Note: the PDK is modified. The flow below ran on IHP SG13G2 with a modified .lib file, in which the cells' delays, pin capacitances and power were randomly rescaled. The results are therefore not those of the original IHP SG13G2. The other PDK files (.lef, .gds, wire RC) are unchanged.

File: src/rtl/dm_cache_pkg.sv
//==============================================================================
// Module : dm_cache_pkg
// Brief  : Widths, FSM state type and address-field helpers for the
//          direct-mapped cache controller.
// Rev    : 1.0  initial release
//==============================================================================
`default_nettype none

package dm_cache_pkg;

    localparam int ADDR_W   = 32;
    localparam int TAG_W    = 18;
    localparam int INDEX_W  = 10;
    localparam int OFFSET_W = 4;
    localparam int DATA_W   = 32;
    localparam int LINE_W   = 128;
    localparam int WORD_W   = OFFSET_W - 2;

    typedef enum logic [2:0] {
        ST_IDLE        = 3'd0,
        ST_COMPARE     = 3'd1,
        ST_WRITEBACK   = 3'd2,
        ST_ALLOCATE    = 3'd3,
        ST_WAIT_REFILL = 3'd4
    } state_t;

    function automatic logic [TAG_W-1:0] addr_tag(input logic [ADDR_W-1:0] addr);
        return addr[ADDR_W-1 -: TAG_W];
    endfunction

    function automatic logic [INDEX_W-1:0] addr_index(input logic [ADDR_W-1:0] addr);
        return addr[OFFSET_W +: INDEX_W];
    endfunction

    function automatic logic [WORD_W-1:0] addr_word(input logic [ADDR_W-1:0] addr);
        return addr[OFFSET_W-1:2];
    endfunction

    function automatic logic [ADDR_W-1:0] line_addr(input logic [TAG_W-1:0]   tag,
                                                    input logic [INDEX_W-1:0] index);
        return {tag, index, {OFFSET_W{1'b0}}};
    endfunction

endpackage

`default_nettype wire

File: src/rtl/dm_cache_stats.sv
//==============================================================================
// Module : dm_cache_stats
// Brief  : Saturating hit / miss / write-back event counters.
// Rev    : 1.0  initial release
//==============================================================================
`default_nettype none

module dm_cache_stats #(
    parameter int CNT_W = 32
) (
    input  logic             clk,
    input  logic             reset,
    input  logic             i_accept,
    input  logic             i_lookup,
    input  logic             i_hit,
    input  logic             i_refill_done,
    input  logic             i_wb_done,
    output logic [CNT_W-1:0] o_hits,
    output logic [CNT_W-1:0] o_misses,
    output logic [CNT_W-1:0] o_wbs
);

    logic             relookup_q, relookup_d;
    logic [CNT_W-1:0] hits_q, hits_d;
    logic [CNT_W-1:0] misses_q, misses_d;
    logic [CNT_W-1:0] wbs_q, wbs_d;

    function automatic logic [CNT_W-1:0] sat_inc(input logic [CNT_W-1:0] v, input logic en);
        return (en && (v != {CNT_W{1'b1}})) ? v + 1'b1 : v;
    endfunction

    // The lookup that follows a refill always hits and must not be counted.
    always_comb begin
        relookup_d = relookup_q;
        if (i_accept)      relookup_d = 1'b0;
        if (i_refill_done) relookup_d = 1'b1;
        hits_d   = sat_inc(hits_q,   i_lookup &&  i_hit && !relookup_q);
        misses_d = sat_inc(misses_q, i_lookup && !i_hit && !relookup_q);
        wbs_d    = sat_inc(wbs_q,    i_wb_done);
    end

    always_ff @(posedge clk or negedge reset) begin
        if (!reset) begin
            relookup_q <= 1'b0;
            hits_q     <= '0;
            misses_q   <= '0;
            wbs_q      <= '0;
        end else begin
            relookup_q <= relookup_d;
            hits_q     <= hits_d;
            misses_q   <= misses_d;
            wbs_q      <= wbs_d;
        end
    end

    assign o_hits   = hits_q;
    assign o_misses = misses_q;
    assign o_wbs    = wbs_q;

endmodule

`default_nettype wire

File: src/rtl/dm_cache_ctrl.sv
//==============================================================================
// Module : dm_cache_ctrl
// Brief  : Direct-mapped cache controller FSM (write-back, write-allocate).
//          Define CACHE_CTRL_STATS_EN to build the event counters.
// Rev    : 1.0  initial release
//==============================================================================
`default_nettype none

module dm_cache_ctrl
    import dm_cache_pkg::*;
(
    input  logic                clk,
    input  logic                reset,
    input  logic                cpu_req_valid,
    input  logic                cpu_req_rw,
    input  logic [ADDR_W-1:0]   cpu_req_addr,
    input  logic [DATA_W-1:0]   cpu_req_wdata,
    output logic                cpu_req_ready,
    output logic                cpu_resp_valid,
    output logic [DATA_W-1:0]   cpu_resp_rdata,
    output logic [INDEX_W-1:0]  ts_index,
    output logic [TAG_W-1:0]    ts_tag,
    output logic                ts_valid,
    output logic                ts_dirty,
    output logic                ts_we,
    input  logic                ts_hit,
    input  logic                ts_modify,
    input  logic [TAG_W-1:0]    ts_rd_tag,
    output logic [INDEX_W-1:0]  da_index,
    output logic                da_we,
    output logic [LINE_W-1:0]   da_wline,
    input  logic [LINE_W-1:0]   da_rline,
    output logic                mem_req_valid,
    output logic                mem_req_rw,
    output logic [ADDR_W-1:0]   mem_req_addr,
    output logic [LINE_W-1:0]   mem_req_wline,
    input  logic                mem_req_ready,
    input  logic                mem_resp_valid,
    input  logic [LINE_W-1:0]   mem_resp_rline,
    output logic [31:0]         stat_hits,
    output logic [31:0]         stat_misses,
    output logic [31:0]         stat_wbs
);

    state_t               state_q, state_d;
    logic                 rw_q, rw_d;
    logic [TAG_W-1:0]     tag_q, tag_d;
    logic [INDEX_W-1:0]   index_q, index_d;
    logic [WORD_W-1:0]    word_q, word_d;
    logic [DATA_W-1:0]    wdata_q, wdata_d;
    logic                 resp_valid_q, resp_valid_d;
    logic [DATA_W-1:0]    resp_rdata_q, resp_rdata_d;

    logic [DATA_W-1:0]    w_load_word;
    logic [LINE_W-1:0]    w_store_line;

    always_comb begin
        w_load_word  = da_rline[word_q*DATA_W +: DATA_W];
        w_store_line = da_rline;
        w_store_line[word_q*DATA_W +: DATA_W] = wdata_q;
    end

    always_ff @(posedge clk or negedge reset) begin
        if (!reset) begin
            state_q      <= ST_IDLE;
            rw_q         <= 1'b0;
            tag_q        <= '0;
            index_q      <= '0;
            word_q       <= '0;
            wdata_q      <= '0;
            resp_valid_q <= 1'b0;
            resp_rdata_q <= '0;
        end else begin
            state_q      <= state_d;
            rw_q         <= rw_d;
            tag_q        <= tag_d;
            index_q      <= index_d;
            word_q       <= word_d;
            wdata_q      <= wdata_d;
            resp_valid_q <= resp_valid_d;
            resp_rdata_q <= resp_rdata_d;
        end
    end

    always_comb begin
        state_d = state_q;
        case (state_q)
            ST_IDLE:        if (cpu_req_valid) state_d = ST_COMPARE;
            ST_COMPARE: begin
                if (ts_hit)         state_d = ST_IDLE;
                else if (ts_modify) state_d = ST_WRITEBACK;
                else                state_d = ST_ALLOCATE;
            end
            ST_WRITEBACK:   if (mem_req_ready)  state_d = ST_ALLOCATE;
            ST_ALLOCATE:    if (mem_req_ready)  state_d = ST_WAIT_REFILL;
            ST_WAIT_REFILL: if (mem_resp_valid) state_d = ST_COMPARE;
            default:        state_d = ST_IDLE;
        endcase
    end

    always_comb begin
        rw_d         = rw_q;
        tag_d        = tag_q;
        index_d      = index_q;
        word_d       = word_q;
        wdata_d      = wdata_q;
        resp_valid_d = 1'b0;
        resp_rdata_d = '0;
        if (state_q == ST_IDLE && cpu_req_valid) begin
            rw_d    = cpu_req_rw;
            tag_d   = addr_tag(cpu_req_addr);
            index_d = addr_index(cpu_req_addr);
            word_d  = addr_word(cpu_req_addr);
            wdata_d = cpu_req_wdata;
        end
        if (state_q == ST_COMPARE && ts_hit) begin
            resp_valid_d = 1'b1;
            resp_rdata_d = rw_q ? '0 : w_load_word;
        end
    end

    always_comb begin
        cpu_req_ready  = (state_q == ST_IDLE);
        cpu_resp_valid = resp_valid_q;
        cpu_resp_rdata = resp_rdata_q;
        ts_index       = index_q;
        ts_tag         = tag_q;
        da_index       = index_q;
        ts_valid       = 1'b0;
        ts_dirty       = 1'b0;
        ts_we          = 1'b0;
        da_we          = 1'b0;
        da_wline       = '0;
        mem_req_valid  = 1'b0;
        mem_req_rw     = 1'b0;
        mem_req_addr   = '0;
        mem_req_wline  = '0;
        case (state_q)
            ST_COMPARE: begin
                if (ts_hit && rw_q) begin
                    da_we    = 1'b1;
                    da_wline = w_store_line;
                    ts_we    = 1'b1;
                    ts_valid = 1'b1;
                    ts_dirty = 1'b1;
                end
            end
            // Victim address and data come straight from the arrays, which
            // are not written while the request is stalled.
            ST_WRITEBACK: begin
                mem_req_valid = 1'b1;
                mem_req_rw    = 1'b1;
                mem_req_addr  = line_addr(ts_rd_tag, index_q);
                mem_req_wline = da_rline;
            end
            ST_ALLOCATE: begin
                mem_req_valid = 1'b1;
                mem_req_addr  = line_addr(tag_q, index_q);
            end
            ST_WAIT_REFILL: begin
                if (mem_resp_valid) begin
                    da_we    = 1'b1;
                    da_wline = mem_resp_rline;
                    ts_we    = 1'b1;
                    ts_valid = 1'b1;
                end
            end
            default: ;
        endcase
    end

`ifdef CACHE_CTRL_STATS_EN
    dm_cache_stats #(.CNT_W(32)) u_stats (
        .clk           (clk),
        .reset         (reset),
        .i_accept      (state_q == ST_IDLE && cpu_req_valid),
        .i_lookup      (state_q == ST_COMPARE),
        .i_hit         (ts_hit),
        .i_refill_done (state_q == ST_WAIT_REFILL && mem_resp_valid),
        .i_wb_done     (state_q == ST_WRITEBACK && mem_req_ready),
        .o_hits        (stat_hits),
        .o_misses      (stat_misses),
        .o_wbs         (stat_wbs)
    );
`else
    assign stat_hits   = '0;
    assign stat_misses = '0;
    assign stat_wbs    = '0;
`endif

endmodule

`default_nettype wire

File: config.mk
export PLATFORM = ihp-sg13g2
export DESIGN_NAME = dm_cache_ctrl
export DESIGN_NICKNAME = d
export VERILOG_FILES = /design/src/rtl/dm_cache_pkg.sv /design/src/rtl/dm_cache_stats.sv /design/src/rtl/dm_cache_ctrl.sv
export SDC_FILE = /design/constraint.sdc
export NUM_CORES = 1
export LEC_CHECK = 0
export BUFFER_PORTS_ARGS = -buffer_cell sg13g2_buf_4
export CELL_PAD_IN_SITES_DETAIL_PLACEMENT = 0
export CELL_PAD_IN_SITES_GLOBAL_PLACEMENT = 1
export CORE_AREA = 17 17 298 245
export DETAILED_ROUTE_END_ITERATION = 10
export DIE_AREA = 0 0 315 262
export LIB_FILES = /design/modified/sg13g2_stdcell_typ_1p20V_25C.lib
export PLACE_DENSITY = 0.88
export SYNTH_ARGS = -nofsm -noshare
export SYNTH_HDL_FRONTEND = slang
export SYNTH_SLANG_ARGS = --single-unit
File: constraint.sdc
create_clock -name clk -period 0.95 [get_ports clk]
set_input_delay 0.19 -clock clk [delete_from_list [all_inputs] [get_ports clk]]
set_output_delay 0.19 -clock clk [all_outputs]
set_load 0.01 [all_outputs]
File: ihp-sg13g2_excerpts/config.mk
# From ihp-sg13g2/config.mk (excerpt)
# The design's config.mk overrides what is set with ?=.
export DONT_USE_CELLS += \
sg13g2_lgcp_1 \
sg13g2_sighold \
sg13g2_slgcp_1 \
sg13g2_dfrbp_2
export IO_PLACER_V ?= Metal2
export IO_PLACER_H ?= Metal3
export MIN_ROUTING_LAYER    ?= Metal2
export MAX_ROUTING_LAYER    ?= Metal5
File: ihp-sg13g2_excerpts/tech.lef
# From ihp-sg13g2/lef/sg13g2_tech.lef (excerpt)
LAYER Metal2
  TYPE ROUTING ;
  DIRECTION VERTICAL ;
  PITCH 0.48 ;
  WIDTH 0.20 ;
END Metal2
LAYER Metal3
  TYPE ROUTING ;
  DIRECTION HORIZONTAL ;
  PITCH 0.42 ;
  WIDTH 0.20 ;
END Metal3
LAYER Metal4
  TYPE ROUTING ;
  DIRECTION VERTICAL ;
  PITCH 0.48 ;
  WIDTH 0.20 ;
END Metal4
LAYER Metal5
  TYPE ROUTING ;
  DIRECTION HORIZONTAL ;
  PITCH 0.42 ;
  WIDTH 0.20 ;
END Metal5
# From ihp-sg13g2/lef/sg13g2_stdcell.lef (excerpt)
SITE CoreSite
  CLASS CORE ;
  SIZE 0.48 BY 3.78 ;
END CoreSite
File: ihp-sg13g2_excerpts/setRC.tcl
# From ihp-sg13g2/setRC.tcl (excerpt)
# Resistance in kohm and capacitance in pF, per um of wire. Final timing uses extracted values instead.
set_layer_rc -layer Metal2 -resistance 2.53519E-03 -capacitance 1.69121E-04
set_layer_rc -layer Metal3 -resistance 1.54329E-03 -capacitance 1.82832E-04
set_layer_rc -layer Metal4 -resistance 6.31424E-04 -capacitance 1.66454E-04
set_layer_rc -layer Metal5 -resistance 6.84051E-04 -capacitance 8.57431E-05
set_wire_rc -signal -resistance 2.07259E-03 -capacitance 1.73072E-04
set_wire_rc -clock -resistance 2.48603E-03 -capacitance 1.44812E-04
File: ihp-sg13g2_excerpts/modified/cells.lib
/* modified .lib (not the original values) */
/* An excerpt, not the whole library; the values are the modified ones that the flow read. Cells:
   for some kinds of gate, the type with the most total area after synthesis (run 1). Some cells of
   the worst setup path after layout (run 1) are included. Some of that path's arcs have their delay
   table, with only the index points near the path's slews and loads. Of an arc's conditions, only
   those that set its delay on the path are kept. The other tables are samples, cut to their first
   index points. Other cells, attributes and tables are omitted. */
/* /design/modified/sg13g2_stdcell_typ_1p20V_25C.lib (modified) */
library (sg13g2_stdcell_typ_1p20V_25C) {
  delay_model : table_lookup;
  capacitive_load_unit (1,pf);
  leakage_power_unit : "1pW";
  time_unit : "1ns";
  voltage_unit : "1V";
  input_threshold_pct_fall : 50;
  input_threshold_pct_rise : 50;
  nom_voltage : 1.2;
  output_threshold_pct_fall : 50;
  output_threshold_pct_rise : 50;
  slew_lower_threshold_pct_fall : 20;
  slew_lower_threshold_pct_rise : 20;
  slew_upper_threshold_pct_fall : 80;
  slew_upper_threshold_pct_rise : 80;
  power_lut_template (POWER_7x7ds1) {
    variable_1 : input_transition_time;
    variable_2 : total_output_net_capacitance;
  }
  lu_table_template (TIMING_DELAY_7x7ds1) {
    variable_1 : input_net_transition;
    variable_2 : total_output_net_capacitance;
  }
  power_lut_template (passive_POWER_7x1ds1) {
    variable_1 : input_transition_time;
  }
  cell (sg13g2_a21oi_1) {
    area : 9.072;
    cell_leakage_power : 194.611;
    pin (Y) {
      direction : "output";
      function : "!((A1*A2)+B1)";
    }
    pin (A1) {
      direction : "input";
      capacitance : 0.0037674;
      rise_capacitance : 0.0037324;
      fall_capacitance : 0.0038024;
    }
    pin (A2) {
      direction : "input";
      capacitance : 0.00381186;
      rise_capacitance : 0.00386977;
      fall_capacitance : 0.00375395;
    }
    pin (B1) {
      direction : "input";
      capacitance : 0.00359786;
      rise_capacitance : 0.003686;
      fall_capacitance : 0.00350974;
    }
  }
  cell (sg13g2_a22oi_1) {
    area : 10.8486;
    pin (Y) {
      direction : "output";
      function : "!((A1*A2)+(B1*B2))";
      timing () {
        related_pin : "B2";
        timing_sense : negative_unate;
        timing_type : combinational;
        when : "(A1 * !A2)";
        cell_fall (TIMING_DELAY_7x7ds1) {
          index_1 ("0.0186, 0.0966, 0.174");
          index_2 ("0.001, 0.0234, 0.039");
          values ( \
            "0.0356408, 0.132363, 0.198313", \
            "0.0616458, 0.175532, 0.242194", \
            "0.0764042, 0.212723, 0.283607" \
          );
        }
      }
    }
    pin (A1) {
      direction : "input";
      capacitance : 0.00387951;
      rise_capacitance : 0.00385071;
      fall_capacitance : 0.00390831;
    }
    pin (A2) {
      direction : "input";
      capacitance : 0.00386961;
      rise_capacitance : 0.00393383;
      fall_capacitance : 0.00380541;
    }
    pin (B1) {
      direction : "input";
      capacitance : 0.00379734;
      rise_capacitance : 0.00396881;
      fall_capacitance : 0.00362587;
    }
    pin (B2) {
      direction : "input";
      capacitance : 0.00376924;
      rise_capacitance : 0.00384849;
      fall_capacitance : 0.00369;
    }
  }
  cell (sg13g2_and2_1) {
    area : 9.072;
    cell_leakage_power : 320.631;
    pin (X) {
      direction : "output";
      function : "(A*B)";
      timing () {
        related_pin : "A";
        timing_sense : positive_unate;
        timing_type : combinational;
        cell_rise (TIMING_DELAY_7x7ds1) {
          index_1 ("0.0186, 0.0966, 0.174");
          index_2 ("0.001, 0.0234");
          values ( \
            "0.0510491, 0.104013", \
            "0.0758351, 0.129549", \
            "0.0921005, 0.14645" \
          );
        }
      }
      internal_power () {
        related_pin : "B";
        rise_power (POWER_7x7ds1) {
          index_1 ("0.0186, 0.0966");
          index_2 ("0.001, 0.0234");
          values ( \
            "0.00564186, 0.00593244", \
            "0.00546386, 0.00572398" \
          );
        }
      }
    }
    pin (A) {
      direction : "input";
      capacitance : 0.0029748;
      rise_capacitance : 0.00297691;
      fall_capacitance : 0.00297267;
    }
    pin (B) {
      direction : "input";
      capacitance : 0.00296726;
      rise_capacitance : 0.00302971;
      fall_capacitance : 0.00290481;
    }
  }
  cell (sg13g2_buf_1) {
    area : 7.2576;
    cell_leakage_power : 226.15;
    pin (X) {
      direction : "output";
      function : "A";
      timing () {
        related_pin : "A";
        timing_sense : positive_unate;
        timing_type : combinational;
        cell_rise (TIMING_DELAY_7x7ds1) {
          index_1 ("0.0186, 0.0966");
          index_2 ("0.001, 0.0234");
          values ( \
            "0.0477129, 0.110702", \
            "0.0796553, 0.143259" \
          );
        }
      }
    }
    pin (A) {
      direction : "input";
      capacitance : 0.00303294;
      rise_capacitance : 0.00307226;
      fall_capacitance : 0.00299363;
    }
  }
  cell (sg13g2_dfrbpq_1) {
    area : 48.9888;
    cell_leakage_power : 760.669;
    pin (Q) {
      direction : "output";
      function : "IQ";
    }
    pin (CLK) {
      direction : "input";
      capacitance : 0.00301895;
      rise_capacitance : 0.00323659;
      fall_capacitance : 0.00276504;
      internal_power () {
        rise_power (passive_POWER_7x1ds1) {
          index_1 ("0.0186, 0.0966, 0.174");
          values ( \
            "0.0106049, 0.0102341, 0.0102594" \
          );
        }
      }
    }
    pin (D) {
      direction : "input";
      capacitance : 0.00154739;
      rise_capacitance : 0.00153639;
      fall_capacitance : 0.00155839;
    }
    pin (RESET_B) {
      direction : "input";
      capacitance : 0.00554446;
      rise_capacitance : 0.00555528;
      fall_capacitance : 0.00553543;
    }
    ff (IQ,IQN) {
      clear : "RESET_B'";
      clocked_on : "CLK";
      next_state : "D";
    }
  }
  cell (sg13g2_dfrbpq_2) {
    area : 50.8032;
    pin (Q) {
      direction : "output";
      function : "IQ";
      timing () {
        related_pin : "CLK";
        timing_sense : non_unate;
        timing_type : rising_edge;
        cell_fall (TIMING_DELAY_7x7ds1) {
          index_1 ("0.0186, 0.0966");
          index_2 ("0.001, 0.0468");
          values ( \
            "0.0934058, 0.128335", \
            "0.114449, 0.149337" \
          );
        }
      }
    }
    pin (CLK) {
      direction : "input";
      capacitance : 0.00302918;
      rise_capacitance : 0.00324719;
      fall_capacitance : 0.00277482;
    }
    pin (D) {
      direction : "input";
      capacitance : 0.00155138;
      rise_capacitance : 0.00154053;
      fall_capacitance : 0.00156223;
    }
    pin (RESET_B) {
      direction : "input";
      capacitance : 0.00559248;
      rise_capacitance : 0.00560378;
      fall_capacitance : 0.00558308;
    }
    ff (IQ,IQN) {
      clear : "RESET_B'";
      clocked_on : "CLK";
      next_state : "D";
    }
  }
  cell (sg13g2_inv_1) {
    area : 5.4432;
    cell_leakage_power : 140.497;
    pin (Y) {
      direction : "output";
      function : "!(A)";
      timing () {
        related_pin : "A";
        timing_sense : negative_unate;
        timing_type : combinational;
        cell_rise (TIMING_DELAY_7x7ds1) {
          index_1 ("0.0186, 0.0966, 0.174");
          index_2 ("0.001, 0.0234");
          values ( \
            "0.0150122, 0.0619747", \
            "0.0290784, 0.0929867", \
            "0.0361053, 0.117552" \
          );
        }
      }
    }
    pin (A) {
      direction : "input";
      capacitance : 0.00272408;
      rise_capacitance : 0.00277324;
      fall_capacitance : 0.00267492;
    }
  }
  cell (sg13g2_mux2_1) {
    area : 18.144;
    cell_leakage_power : 583.823;
    pin (X) {
      direction : "output";
      function : "(!S*A0)+(S*A1)";
      timing () {
        related_pin : "A0";
        timing_sense : positive_unate;
        timing_type : combinational;
        cell_rise (TIMING_DELAY_7x7ds1) {
          index_1 ("0.0186, 0.0966, 0.174");
          index_2 ("0.001, 0.0234");
          values ( \
            "0.0505456, 0.0957274", \
            "0.0732667, 0.118661", \
            "0.0887282, 0.134694" \
          );
        }
      }
      internal_power () {
        related_pin : "S";
        rise_power (POWER_7x7ds1) {
          index_1 ("0.0186, 0.0966");
          index_2 ("0.001, 0.0234, 0.039");
          values ( \
            "0.00789679, 0.00822791, 0.00825184", \
            "0.00781732, 0.00813166, 0.00818246" \
          );
        }
      }
    }
    pin (A0) {
      direction : "input";
      capacitance : 0.00311422;
      rise_capacitance : 0.00316177;
      fall_capacitance : 0.00306665;
    }
    pin (A1) {
      direction : "input";
      capacitance : 0.00323076;
      rise_capacitance : 0.00327813;
      fall_capacitance : 0.0031834;
    }
    pin (S) {
      direction : "input";
      capacitance : 0.00565635;
      rise_capacitance : 0.00570818;
      fall_capacitance : 0.00560451;
    }
  }
  cell (sg13g2_nand4_1) {
    area : 10.8864;
    cell_leakage_power : 126.369;
    pin (Y) {
      direction : "output";
      function : "!(A*B*C*D)";
      timing () {
        related_pin : "A";
        timing_sense : negative_unate;
        timing_type : combinational;
        cell_rise (TIMING_DELAY_7x7ds1) {
          index_1 ("0.0186, 0.0966, 0.174");
          index_2 ("0.001, 0.0234, 0.039");
          values ( \
            "0.0168977, 0.0562665, 0.0830732", \
            "0.0325657, 0.0830788, 0.110695", \
            "0.0403444, 0.10446, 0.135156" \
          );
        }
      }
    }
    pin (A) {
      direction : "input";
      capacitance : 0.00261264;
      rise_capacitance : 0.00264125;
      fall_capacitance : 0.00258402;
    }
    pin (B) {
      direction : "input";
      capacitance : 0.00273941;
      rise_capacitance : 0.00282735;
      fall_capacitance : 0.00265146;
    }
    pin (C) {
      direction : "input";
      capacitance : 0.00275645;
      rise_capacitance : 0.00285596;
      fall_capacitance : 0.00265695;
    }
    pin (D) {
      direction : "input";
      capacitance : 0.0027294;
      rise_capacitance : 0.00284036;
      fall_capacitance : 0.00261845;
    }
  }
  cell (sg13g2_nor2_1) {
    area : 7.2576;
    cell_leakage_power : 140.97;
    pin (Y) {
      direction : "output";
      function : "!(A+B)";
    }
    pin (A) {
      direction : "input";
      capacitance : 0.0040137;
      rise_capacitance : 0.00397608;
      fall_capacitance : 0.00405132;
    }
    pin (B) {
      direction : "input";
      capacitance : 0.00385316;
      rise_capacitance : 0.00395046;
      fall_capacitance : 0.00375585;
    }
  }
  cell (sg13g2_nor2_2) {
    area : 10.8864;
    pin (Y) {
      direction : "output";
      function : "!(A+B)";
      timing () {
        related_pin : "B";
        timing_sense : negative_unate;
        timing_type : combinational;
        cell_rise (TIMING_DELAY_7x7ds1) {
          index_1 ("0.0186, 0.0966");
          index_2 ("0.001, 0.0234");
          values ( \
            "0.0245381, 0.0784606", \
            "0.0407521, 0.105261" \
          );
        }
      }
    }
    pin (A) {
      direction : "input";
      capacitance : 0.00766038;
      rise_capacitance : 0.00760003;
      fall_capacitance : 0.00772073;
    }
    pin (B) {
      direction : "input";
      capacitance : 0.0073977;
      rise_capacitance : 0.00759148;
      fall_capacitance : 0.00720391;
    }
  }
  cell (sg13g2_o21ai_1) {
    area : 9.072;
    cell_leakage_power : 215.288;
    pin (Y) {
      direction : "output";
      function : "!((A1+A2)*B1)";
      timing () {
        related_pin : "B1";
        timing_sense : negative_unate;
        timing_type : combinational;
        when : "(!A1 * A2)";
        cell_rise (TIMING_DELAY_7x7ds1) {
          index_1 ("0.0186, 0.0966");
          index_2 ("0.001, 0.0234");
          values ( \
            "0.0152026, 0.0602405", \
            "0.0289954, 0.0854085" \
          );
        }
      }
    }
    pin (A1) {
      direction : "input";
      capacitance : 0.00431558;
      rise_capacitance : 0.00443415;
      fall_capacitance : 0.00419702;
    }
    pin (A2) {
      direction : "input";
      capacitance : 0.00427597;
      rise_capacitance : 0.00451525;
      fall_capacitance : 0.00403668;
    }
    pin (B1) {
      direction : "input";
      capacitance : 0.00410833;
      rise_capacitance : 0.00422351;
      fall_capacitance : 0.00399314;
    }
  }
  cell (sg13g2_or2_1) {
    area : 9.072;
    cell_leakage_power : 173.491;
    pin (X) {
      direction : "output";
      function : "(A+B)";
      timing () {
        related_pin : "A";
        timing_sense : positive_unate;
        timing_type : combinational;
        cell_rise (TIMING_DELAY_7x7ds1) {
          index_1 ("0.0186, 0.0966, 0.174");
          index_2 ("0.001, 0.0234, 0.039");
          values ( \
            "0.0411477, 0.0893089, 0.121015", \
            "0.0682772, 0.11682, 0.148565", \
            "0.0857728, 0.134951, 0.166666" \
          );
        }
      }
    }
    pin (A) {
      direction : "input";
      capacitance : 0.00239469;
      rise_capacitance : 0.00238552;
      fall_capacitance : 0.00240384;
    }
    pin (B) {
      direction : "input";
      capacitance : 0.00222821;
      rise_capacitance : 0.00227849;
      fall_capacitance : 0.00217791;
    }
  }
  cell (sg13g2_tielo) {
    area : 7.2576;
    cell_leakage_power : 133.05;
    pin (L_LO) {
      direction : "output";
      function : "0";
    }
  }
}
Results with the modified .lib:
**Use of the excerpt's cells after synthesis (run 1)**

Instances and area:

| library cell | count | area of all instances (um2) |
|---|---|---|
| dfrbpq_1 | 99 | 4,849.9 |
| mux2_1 | 160 | 2,903.0 |
| and2_1 | 172 | 1,560.4 |
| nand4_1 | 129 | 1,404.3 |
| buf_1 | 171 | 1,241.0 |
| o21ai_1 | 131 | 1,188.4 |
| inv_1 | 135 | 734.8 |
| a21oi_1 | 50 | 453.6 |
| a22oi_1 | 3 | 32.5 |
| nor2_1 | 4 | 29.0 |
| or2_1 | 1 | 9.1 |
| tielo | 1 | 7.3 |
| other types (11) | 180 | 3,040.9 |
| all cells | 1,236 | 17,454.4 |

**Worst setup path after layout (run 1), arc by arc**

Loads are pin plus wire capacitance. Wire resistance can move a delay away from a plain table lookup.

- Path type: reg-to-reg
- Clock arrival at the launching flip-flop: 0.2323 ns

Arc by arc:

| library cell | arc | transitions | wire delay to the input (ns) | input transition (ns) | fanout | load (pF) | arc delay (ns) | arrival at the output (ns) |
|---|---|---|---|---|---|---|---|---|
| dfrbpq_2 | CLK to Q | rise to fall | 0.0000 | 0.0286 | 2 | 0.0193 | 0.1099 | 0.3422 |
| buf_2 | A to X | fall to fall | 0.0002 | 0.0237 | 1 | 0.0095 | 0.0718 | 0.4142 |
| nor2_2 | B to Y | fall to rise | 0.0001 | 0.0262 | 2 | 0.0131 | 0.0557 | 0.4700 |
| buf_1 | A to X | rise to rise | 0.0003 | 0.0554 | 1 | 0.0050 | 0.0740 | 0.5443 |
| buf_1 | A to X | rise to rise | 0.0000 | 0.0297 | 1 | 0.0042 | 0.0614 | 0.6057 |
| buf_1 | A to X | rise to rise | 0.0000 | 0.0261 | 1 | 0.0062 | 0.0655 | 0.6712 |
| buf_1 | A to X | rise to rise | 0.0001 | 0.0332 | 1 | 0.0055 | 0.0662 | 0.7375 |
| buf_1 | A to X | rise to rise | 0.0000 | 0.0306 | 1 | 0.0067 | 0.0686 | 0.8062 |
| buf_1 | A to X | rise to rise | 0.0001 | 0.0350 | 1 | 0.0067 | 0.0706 | 0.8769 |
| buf_1 | A to X | rise to rise | 0.0001 | 0.0353 | 1 | 0.0071 | 0.0718 | 0.9488 |
| buf_1 | A to X | rise to rise | 0.0001 | 0.0368 | 1 | 0.0091 | 0.0780 | 1.0268 |
| buf_1 | A to X | rise to rise | 0.0002 | 0.0442 | 1 | 0.0042 | 0.0672 | 1.0943 |
| buf_1 | A to X | rise to rise | 0.0000 | 0.0266 | 1 | 0.0048 | 0.0616 | 1.1559 |
| buf_1 | A to X | rise to rise | 0.0000 | 0.0279 | 1 | 0.0049 | 0.0625 | 1.2184 |
| buf_1 | A to X | rise to rise | 0.0000 | 0.0285 | 1 | 0.0066 | 0.0674 | 1.2859 |
| buf_1 | A to X | rise to rise | 0.0001 | 0.0345 | 1 | 0.0049 | 0.0652 | 1.3511 |
| buf_1 | A to X | rise to rise | 0.0000 | 0.0286 | 1 | 0.0036 | 0.0591 | 1.4103 |
| buf_1 | A to X | rise to rise | 0.0000 | 0.0238 | 1 | 0.0097 | 0.0743 | 1.4846 |
| a22oi_1 | B2 to Y | rise to fall | 0.0002 | 0.0461 | 1 | 0.0058 | 0.0668 | 1.5516 |
| o21ai_1 | B1 to Y | fall to rise | 0.0000 | 0.0626 | 1 | 0.0046 | 0.0314 | 1.5830 |

- Arrival: 1.5830 ns
- Required time: 1.1144 ns
- Slack: -0.4686 ns

Results with the modified .lib:
==> results of run 1 <==
==> cell families after synthesis <==
kind of cell,synth area share
simple gates,0.219
buf+inv,0.170
mux,0.236
compound gates,0.0959
flops,0.278
other cells,0.000416
==> cell type report <==
cell class	count	area, um^2
tie	100	726
multi-input combinational	763	9930
inverter	135	748
timing repair buffer	1043	17500
sequential	99	4860
clock buffer	30	865
fill	3294	27900
==> layer usage <==
metal / up-vias / share of wire
Metal1: 6012 / -
Metal4: 8 / 0.050
Metal2: 6182 / 0.51
Metal3: 609 / 0.44
Metal5: - / 0.00082
==> synthesized netlist by cell type, types with 2 or more instances <==
library cell     instances
sg13g2_dfrbpq_1         99
sg13g2_a22oi_1           3
sg13g2_buf_1           171
sg13g2_buf_2            26
sg13g2_o21ai_1         131
sg13g2_nor2_1            4
sg13g2_nand2_1          23
sg13g2_inv_1           135
sg13g2_mux2_1          160
sg13g2_and3_1           32
sg13g2_nand2b_1         21
sg13g2_buf_4            23
sg13g2_buf_8            18
sg13g2_mux4_1           32
sg13g2_nor3_1            2
sg13g2_and2_1          172
sg13g2_a21oi_1          50
sg13g2_nand4_1         129
==> repair_timing <==
action	4_1_cts	5_1_grt
pin swaps	89	73
setup buffers	39	49
gates resized for setup	186	281
setup endpoints to repair	311	374
==> how the worst max path moves through the flow <==
stage | end | from | slack (ns)
final | state_q[0]$_DFFE_PN0P_ | state_q[0]$_DFFE_PN0P_ | -0.47
after global routing | state_q[0]$_DFFE_PN0P_ | state_q[0]$_DFFE_PN0P_ | -0.60
after CTS | da_wline[17] | state_q[0]$_DFFE_PN0P_ | -0.44
after detailed placement | da_wline[17] | state_q[0]$_DFFE_PN0P_ | -0.38
after global placement | da_wline[96] | word_q[0]$_DFFE_PN0P_ | -0.21
after floorplan | ts_valid | state_q[0]$_DFFE_PN0P_ | 0.01
==> layout by cell type, fill, tap and decap left out, types with 32 or more instances in the layout <==
cell type / count
sg13g2_dfrbpq_1: 95
sg13g2_and2_2: 93
sg13g2_buf_4: 632
sg13g2_a21oi_1: 32
sg13g2_mux2_1: 160
sg13g2_nand4_1: 129
sg13g2_buf_2: 62
sg13g2_buf_1: 118
sg13g2_and2_1: 79
sg13g2_tielo: 100
sg13g2_buf_8: 189
sg13g2_o21ai_1: 131
sg13g2_buf_16: 72
sg13g2_mux4_1: 32
sg13g2_and3_1: 32
sg13g2_inv_1: 134
==> registers in the layout, indices dropped and copies added, names as in the netlist <==
signal	cells
cpu_resp_rdata	32
word_q	2
da_index	10
wdata_q	32
state_q	3
ts_tag	18
rw_q	1
cpu_resp_valid	1
==> power groups by stage <==
stage	combinational, W	clock, W	sequential [W]
floorplan	0.00993	0	0.00825
global placement	0.0180	0	0.00855
detailed placement	0.0183	0	0.00858
CTS	0.0202	0.00353	0.00857
global route	0.0247	0.00368	0.00872
finish	0.0235	0.00343	0.00856
==> worst max-delay path, stage by stage, from the launching register on <==
cell             delay, ns
sg13g2_dfrbpq_2       0.11
sg13g2_buf_2          0.07
sg13g2_nor2_2         0.06
sg13g2_buf_1          0.07
sg13g2_buf_1          0.06
sg13g2_buf_1          0.07
sg13g2_buf_1          0.07
sg13g2_buf_1          0.07
sg13g2_buf_1          0.07
sg13g2_buf_1          0.07
sg13g2_buf_1          0.08
sg13g2_buf_1          0.07
sg13g2_buf_1          0.06
sg13g2_buf_1          0.06
sg13g2_buf_1          0.07
sg13g2_buf_1          0.07
sg13g2_buf_1          0.06
sg13g2_buf_1          0.07
sg13g2_a22oi_1        0.07
sg13g2_o21ai_1        0.03
==> per-stage QoR <==
stage,hold WS (ns),setup slack [ns],cells,setup TNS [ns]
final,0.0872,-0.469,2170,-112.66
after global routing,0.0386,-0.604,2170,-139.97
after CTS,0.0258,-0.441,2132,-101.27
after detailed placement,0.187,-0.382,2064,-46.14
after global placement,0.186,-0.214,2061,-36.28
after floorplan,0.178,0.0121,1335,0
==> results summary, run 1 <==
In this run the worst path has a maximum fanout of 2. In this run the most critical hold path is launched from cpu_req_addr[24]. The number of antenna violations at the first check in global routing came out at 0. The placed instances occupy a cell area of 0.0295 mm^2.

The share of power burned in the clock network is 0.097. The chip width came out at 315 um. Of the total power, the share spent switching nets is 0.403. The data required time at the worst endpoint came out at 1.11 ns. Once layout is done, the placed cells without fillers occupy 0.0346 mm^2. The run finished, with violations left. The max-fanout violation count is 1. The share of the yosys chip area belonging to registers is 0.278. The total number of yosys warnings came out at 1.

In the synthesized netlist the dominant register cell turns out to be sg13g2_dfrbpq_1. The dominant cell type by area after synthesis is sg13g2_dfrbpq_1. The startpoint identified for the worst register-to-register timing path is state_q[0]$_DFFE_PN0P_.

The shortest period the worst path allows is 1.42 ns. The path class of the tightest hold or removal check is in -> reg. The die span in y came out at 262 um. Counting every sink on the clock net gives 99. The number of top-level pins came out at 808.

CTS placed an instance of sg13g2_buf_16 at the clock tree root. The net switching component of the power came out at 0.0143 W. The sequential share of power came out at 0.241. The effective utilization at floorplan is 0.279. The number of antenna diodes in the final layout is 0.

Wire segments on Metal4 add up to 4440 um in the final route. The final cycle utilization of the critical path came out at 1.49. The port buffer count came out at 705.

The number of placement rows came out at 59. The total number of vias came out at 12811. The reg2reg setup slack is -0.47 ns.

The maximum resistive drop on vdd came out at 21.7 mV. The worst setup path is captured at a flip-flop. For this run, the top clock speed supported by timing is 0.705 GHz.

The final hold violation count came out at 0. The static power due to leakage is 4890 nW. The cell count after synthesis came out at 1236.

The via count of the first global-routing pass was 12967. The relative max-transition margin is 0.910. In this run the deepest clock path goes through 2 buffers. The mean number of vias per cell is 5.90. For this run, global-route usage on Metal3 was measured as 0.213. Before antenna repair, the detailed router went through 5 iterations. The logic depth of the worst register-to-register path is 19. The HPWL after detailed placement is 73500 um. The part of the total power dissipated in combinational logic came out at 0.662.

The power per standard cell area is 1030 mW/mm^2. The final net count is 2505. The largest net degree at the start of global routing is 17. The number of buffers added by the clock tree synthesis step came out at 17. The global-route layer with the greatest usage is Metal2.

The checks that failed: max-fanout violations, negative setup slack. The final setup violation count came out at 379. The wire length of the first global-routing pass is 116000 um. The utilization after layout is 0.553. The number of distinct standard cells referenced by the synthesized netlist came out at 23. The netlist area before placement came out at 0.0175 mm^2. The critical path startpoint category is a flip-flop. The final weighted congestion of routability-driven global placement came out at 0.638.

The register clock-pin slew on the reported worst setup and hold paths is 0.03 ns. The synthesized design contains 99 register bits. TritonCTS built the clock tree.

After detailed routing, the wire length on Metal2 is 44800 um. The share of the synthesized area in the top cell type is 0.278. Max-cap violations in this run came to 0. During tapcell insertion the tool placed 0 well taps. The transition at the pin with the smallest max-transition slack came out at 0.226 ns. The count of nets left with antenna violations once routing finished came out at 0.

Dividing the detail-routed wire length by the instance count gives 40.6 um. The number of buffers inserted by hold repair at cts is 0. The clock latency on the worst-skew pair is 0.24 ns.

The total power consumption of the routed design is 0.0355 W. The worst setup path is of the reg -> reg kind. The share of cells above drive strength 1 came out at 0.498. The critical path data arrival time came out at 1.58 ns. The violation count after the first detailed-routing iteration came out at 1156. The routed wire length on Metal3 came out at 38700 um.

The setup slack of the critical path after layout is -0.469 ns. The layout overhead on the synthesized area came out at 98.1%. The Metal4 routing resource usage after global routing came out at 0.00477. The max-slew violation count came out at 0. The H-tree depth reported by CTS is 4.

Across every metal layer, demand over resource in global routing totals 0.129. Setup repair after global routing could not meet its margin everywhere. The number of DRC violations after detailed routing came out at 0. The final wirelength came out at 88000 um. The floorplan step defined a die boundary enclosing 0.0825 mm^2. The synthesized area per cell came out at 14.1 um^2. By area the synthesized netlist is led by sg13g2_dfrbpq_1 28%, sg13g2_mux2_1 17%, sg13g2_and2_1 8.9%. The internal power contribution came out at 0.0212 W. The capture instance of the worst register-to-register path is state_q[0]$_DFFE_PN0P_.

The total area inside the core boundary comes to 0.0625 mm^2. The worst clock skew on the final layout came out at 0.00682 ns. The hold-critical path endpoint is ts_tag[10]$_DFFE_PN0P_. The worst hold path passes through 2 cells.

The global-route track usage on Metal2 is 0.307. The overall overflow remaining after global route came out at 0.
Power figures use the tool's default switching activity.
==> run 2: changes to the inputs <==
==> constraint.sdc (replaced) <==
create_clock -name clk -period 0.95 [get_ports clk]
set_input_delay 0.095 -clock clk [delete_from_list [all_inputs] [get_ports clk]]
set_output_delay 0.095 -clock clk [all_outputs]
set_load 0.01 [all_outputs]
Results with the modified .lib:
==> run 2 against run 1 <==
The flow still finishes with violations (max-fanout violations, negative setup slack). Maximum frequency grew 19%. Die area unchanged. Via count fell by 0.48%. Largest power group unchanged. Critical endpoint is now mem_req_wline[37]. Clock-buffer cell count stayed put. Global-route usage increased by 0.13 points. Setup slack better by 0.22 ns. Critical path depth down 10. Final cell count rose by 1.2%. Sequential share of layout area shrank 0.29 points.
==> results summary, run 2 (synthesis gave the netlist of run 1 again) <==
The area inside the core boundary is 0.0625 mm^2. The largest single stage delay on the critical path is 0.11 ns. Across all layers, the routed design uses 12749 vias. The Metal2 wire length is 45900 um.

Walking the worst path, the cells encountered are buf_8 -> buf_1 -> and2_2 -> buf_2 -> buf_16 -> buf_16 -> buf_16 -> and2_1 -> buf_4. The static power due to leakage is 4860 nW. The path class of the tightest hold or removal check is in -> reg.

The shortest period the worst path allows is 1.20 ns. The worst clock skew on the final layout came out at 0.00818 ns. The H-tree depth reported by CTS is 4. The number of instances in the placed design is 2057. The die area came out at 0.0825 mm^2.

The library cells used most frequently in the layout, excluding fill and tap cells, are 631 x sg13g2_buf_4, 172 x sg13g2_buf_8, 160 x sg13g2_mux2_1, 132 x sg13g2_inv_1, 131 x sg13g2_o21ai_1. In the final design database the tool counted 2532 nets. The number of top-level pins came out at 808.

The port buffer count came out at 705. The critical path data arrival time came out at 1.10 ns. Entering global routing, the biggest net connects 17 pins. The number of antenna violations at the first check in global routing is 0. The max-cap violation count came out at 0.

The TritonCTS sink count is 99. Across every metal layer, demand over resource in global routing totals 0.130. The number of placement rows is 59. The worst setup path is launched from a flip-flop. The total number of tap cells came out at 0.

The logic depth of the worst register-to-register path is 16. The number of DRC violations after detailed routing came out at 0. The clock latency on the worst-skew pair came out at 0.24 ns. After legalization and detailed placement, the total HPWL measured 72900 um. The floorplan step set the die height to 262 um.

The final hold violation count was 0. The power per standard cell area is 990 mW/mm^2. The worst reg2reg path startpoint is state_q[0]$_DFFE_PN0P_. The TritonCTS clock tree is done. The final setup violation count is 380. The violation count after the first detailed-routing iteration came out at 957. The mean number of vias per cell came out at 5.80. In this run the critical register-to-register path is captured at state_q[2]$_DFFE_PN0P_. The worst-case IR drop observed on VDD is 24.3 mV. The wire length of the first global-routing pass is 118000 um. Setup repair after global routing could not meet its margin everywhere. The share of cells above drive strength 1 came out at 0.473. The number of diodes added for antenna fixing came out at 0. Of the available clock period, the critical path in the final layout requires 1.26. The library cell used most frequently in the layout, excluding fill and tap cells, is sg13g2_buf_4. The flow ran to the end, but the final reports show violations. The max-slew violation count was 0. The endpoint kind of the worst setup timing path is a primary output. The effective utilization at floorplan is 0.279.

The routed wire length on Metal3 came out at 38700 um. The maximum root-to-sink buffer count is 2. The via count of the first global-routing pass is 12951. The chip width is 315 um. The layout has 3179 filler cells. In this run, CTS created clock tree buffers numbering 17. The relative max-transition margin is 0.898. In the detailed route, the total length drawn on Metal4 is 3520 um.

In this run the clock root is driven by a sg13g2_buf_16. The worst min-delay path startpoint is cpu_req_addr[3]. The max-fanout violation count came out at 1.

The transition at the pin with the smallest max-transition slack came out at 0.256 ns. After layout, the worst setup slack is -0.247 ns. The register clock-pin slew on the reported worst setup and hold paths is 0.03 ns.

The average routed wire per standard cell is 40.1 um. Based on the critical path, the design can be clocked at up to 0.835 GHz. The number of standard cells in the final layout excluding fillers came out at 2197.

The setup TNS is -63.11 ns. Summed over all layers, the global routing overflow is 0. The cell that appears most often on the critical path is sg13g2_buf_16. The worst hold path terminates at word_q[1]$_DFFE_PN0P_.

The total power consumption of the routed design is 0.0349 W. The final wirelength is 88200 um. The final reports fail on max-fanout violations, negative setup slack. The biggest fanout along the worst timing path is 8.

By startpoint and endpoint, the worst setup path is classified as reg -> out. Counting instances, the worst hold path has a depth of 2. The number of routed nets with antenna violations came out at 0. The layout overhead on the synthesized area is 102%.

The final weighted congestion of routability-driven global placement came out at 0.627. The pre-antenna-repair detailed-routing pass consisted of 5 iterations. The data required time at the worst endpoint came out at 0.85 ns. The reg2reg setup slack is -0.19 ns. Among all stages on the critical path, the largest delay is contributed by sg13g2_dfrbpq_2.
## run 2: changes by cell type in the layout (fill, tap and decap cells not counted), sizes merged
cell and change:
dlygate4sd3 +62, buf -35
## run 2: what timing repair did
action	4_1_cts	5_1_grt
setup endpoints to repair	366	315
endpoints found under the hold margin	61	1
gates resized for setup	181	244
hold buffers	61	1
pin swaps	111	85
setup buffers	18	36
## run 2: report_power, final
group          switching, W  internal, W
logic                0.0113       0.0116
registers           0.00104      0.00754
clock network       0.00165      0.00176
## run 2: layer usage
metal   GRT usage  up-vias  share of wire
Metal1          -     6073              -
Metal2      0.314     6157           0.52
Metal3      0.212      505           0.44
Metal4    0.00400       14          0.040
Metal5          0        -         0.0016
## run 2: stage by stage
| stage | utilization | hold slack [ns] | setup WS [ns] | cell area (um^2) |
|---|---|---|---|---|
| finish | 0.565 | 0.0250 | -0.247 | 35300 |
| global route | 0.565 | 0.00898 | -0.337 | 35300 |
| CTS | 0.531 | 0.000207 | -0.299 | 33200 |
| detailed placement | 0.471 | 0.184 | -0.143 | 29400 |
| global placement | 0.470 | 0.184 | -0.0847 | 29400 |
| floorplan | - | 0.149 | 0.0845 | 18200 |
## run 2: worst max path at each step
stage                            from                           end  slack (ns)  cells after the start
4_1_cts        state_q[1]$_DFFE_PN0P_                  da_wline[12]       -0.30                      8
2_1_floorplan  state_q[0]$_DFFE_PN0P_                      ts_valid        0.08                      8
3_5_place_dp   state_q[2]$_DFFE_PN0P_  cpu_resp_rdata[18]$_DFF_PN0_       -0.14                      7
6_report       state_q[1]$_DFFE_PN0P_             mem_req_wline[37]       -0.25                      9
3_3_place_gp    word_q[0]$_DFFE_PN0P_                  da_wline[83]       -0.08                      6
5_1_grt        state_q[0]$_DFFE_PN0P_                  da_wline[77]       -0.34                      8
## run 2: cell type report
cell class	instances	area (um^2)	area share
repair buffers	1070	18200	0.516
multi-input cells	763	9890	0.280
flip-flops and latches	99	4860	0.138
clock buffers	30	865	0.0245
inverters	135	758	0.0215
tie cells	100	726	0.0206
## run 2: worst max-delay path, delay by kind of cell, from the launching register on
family,cells,cell delay (ns)
buf+inv,7,0.57
flops,1,0.11
simple gates,2,0.19
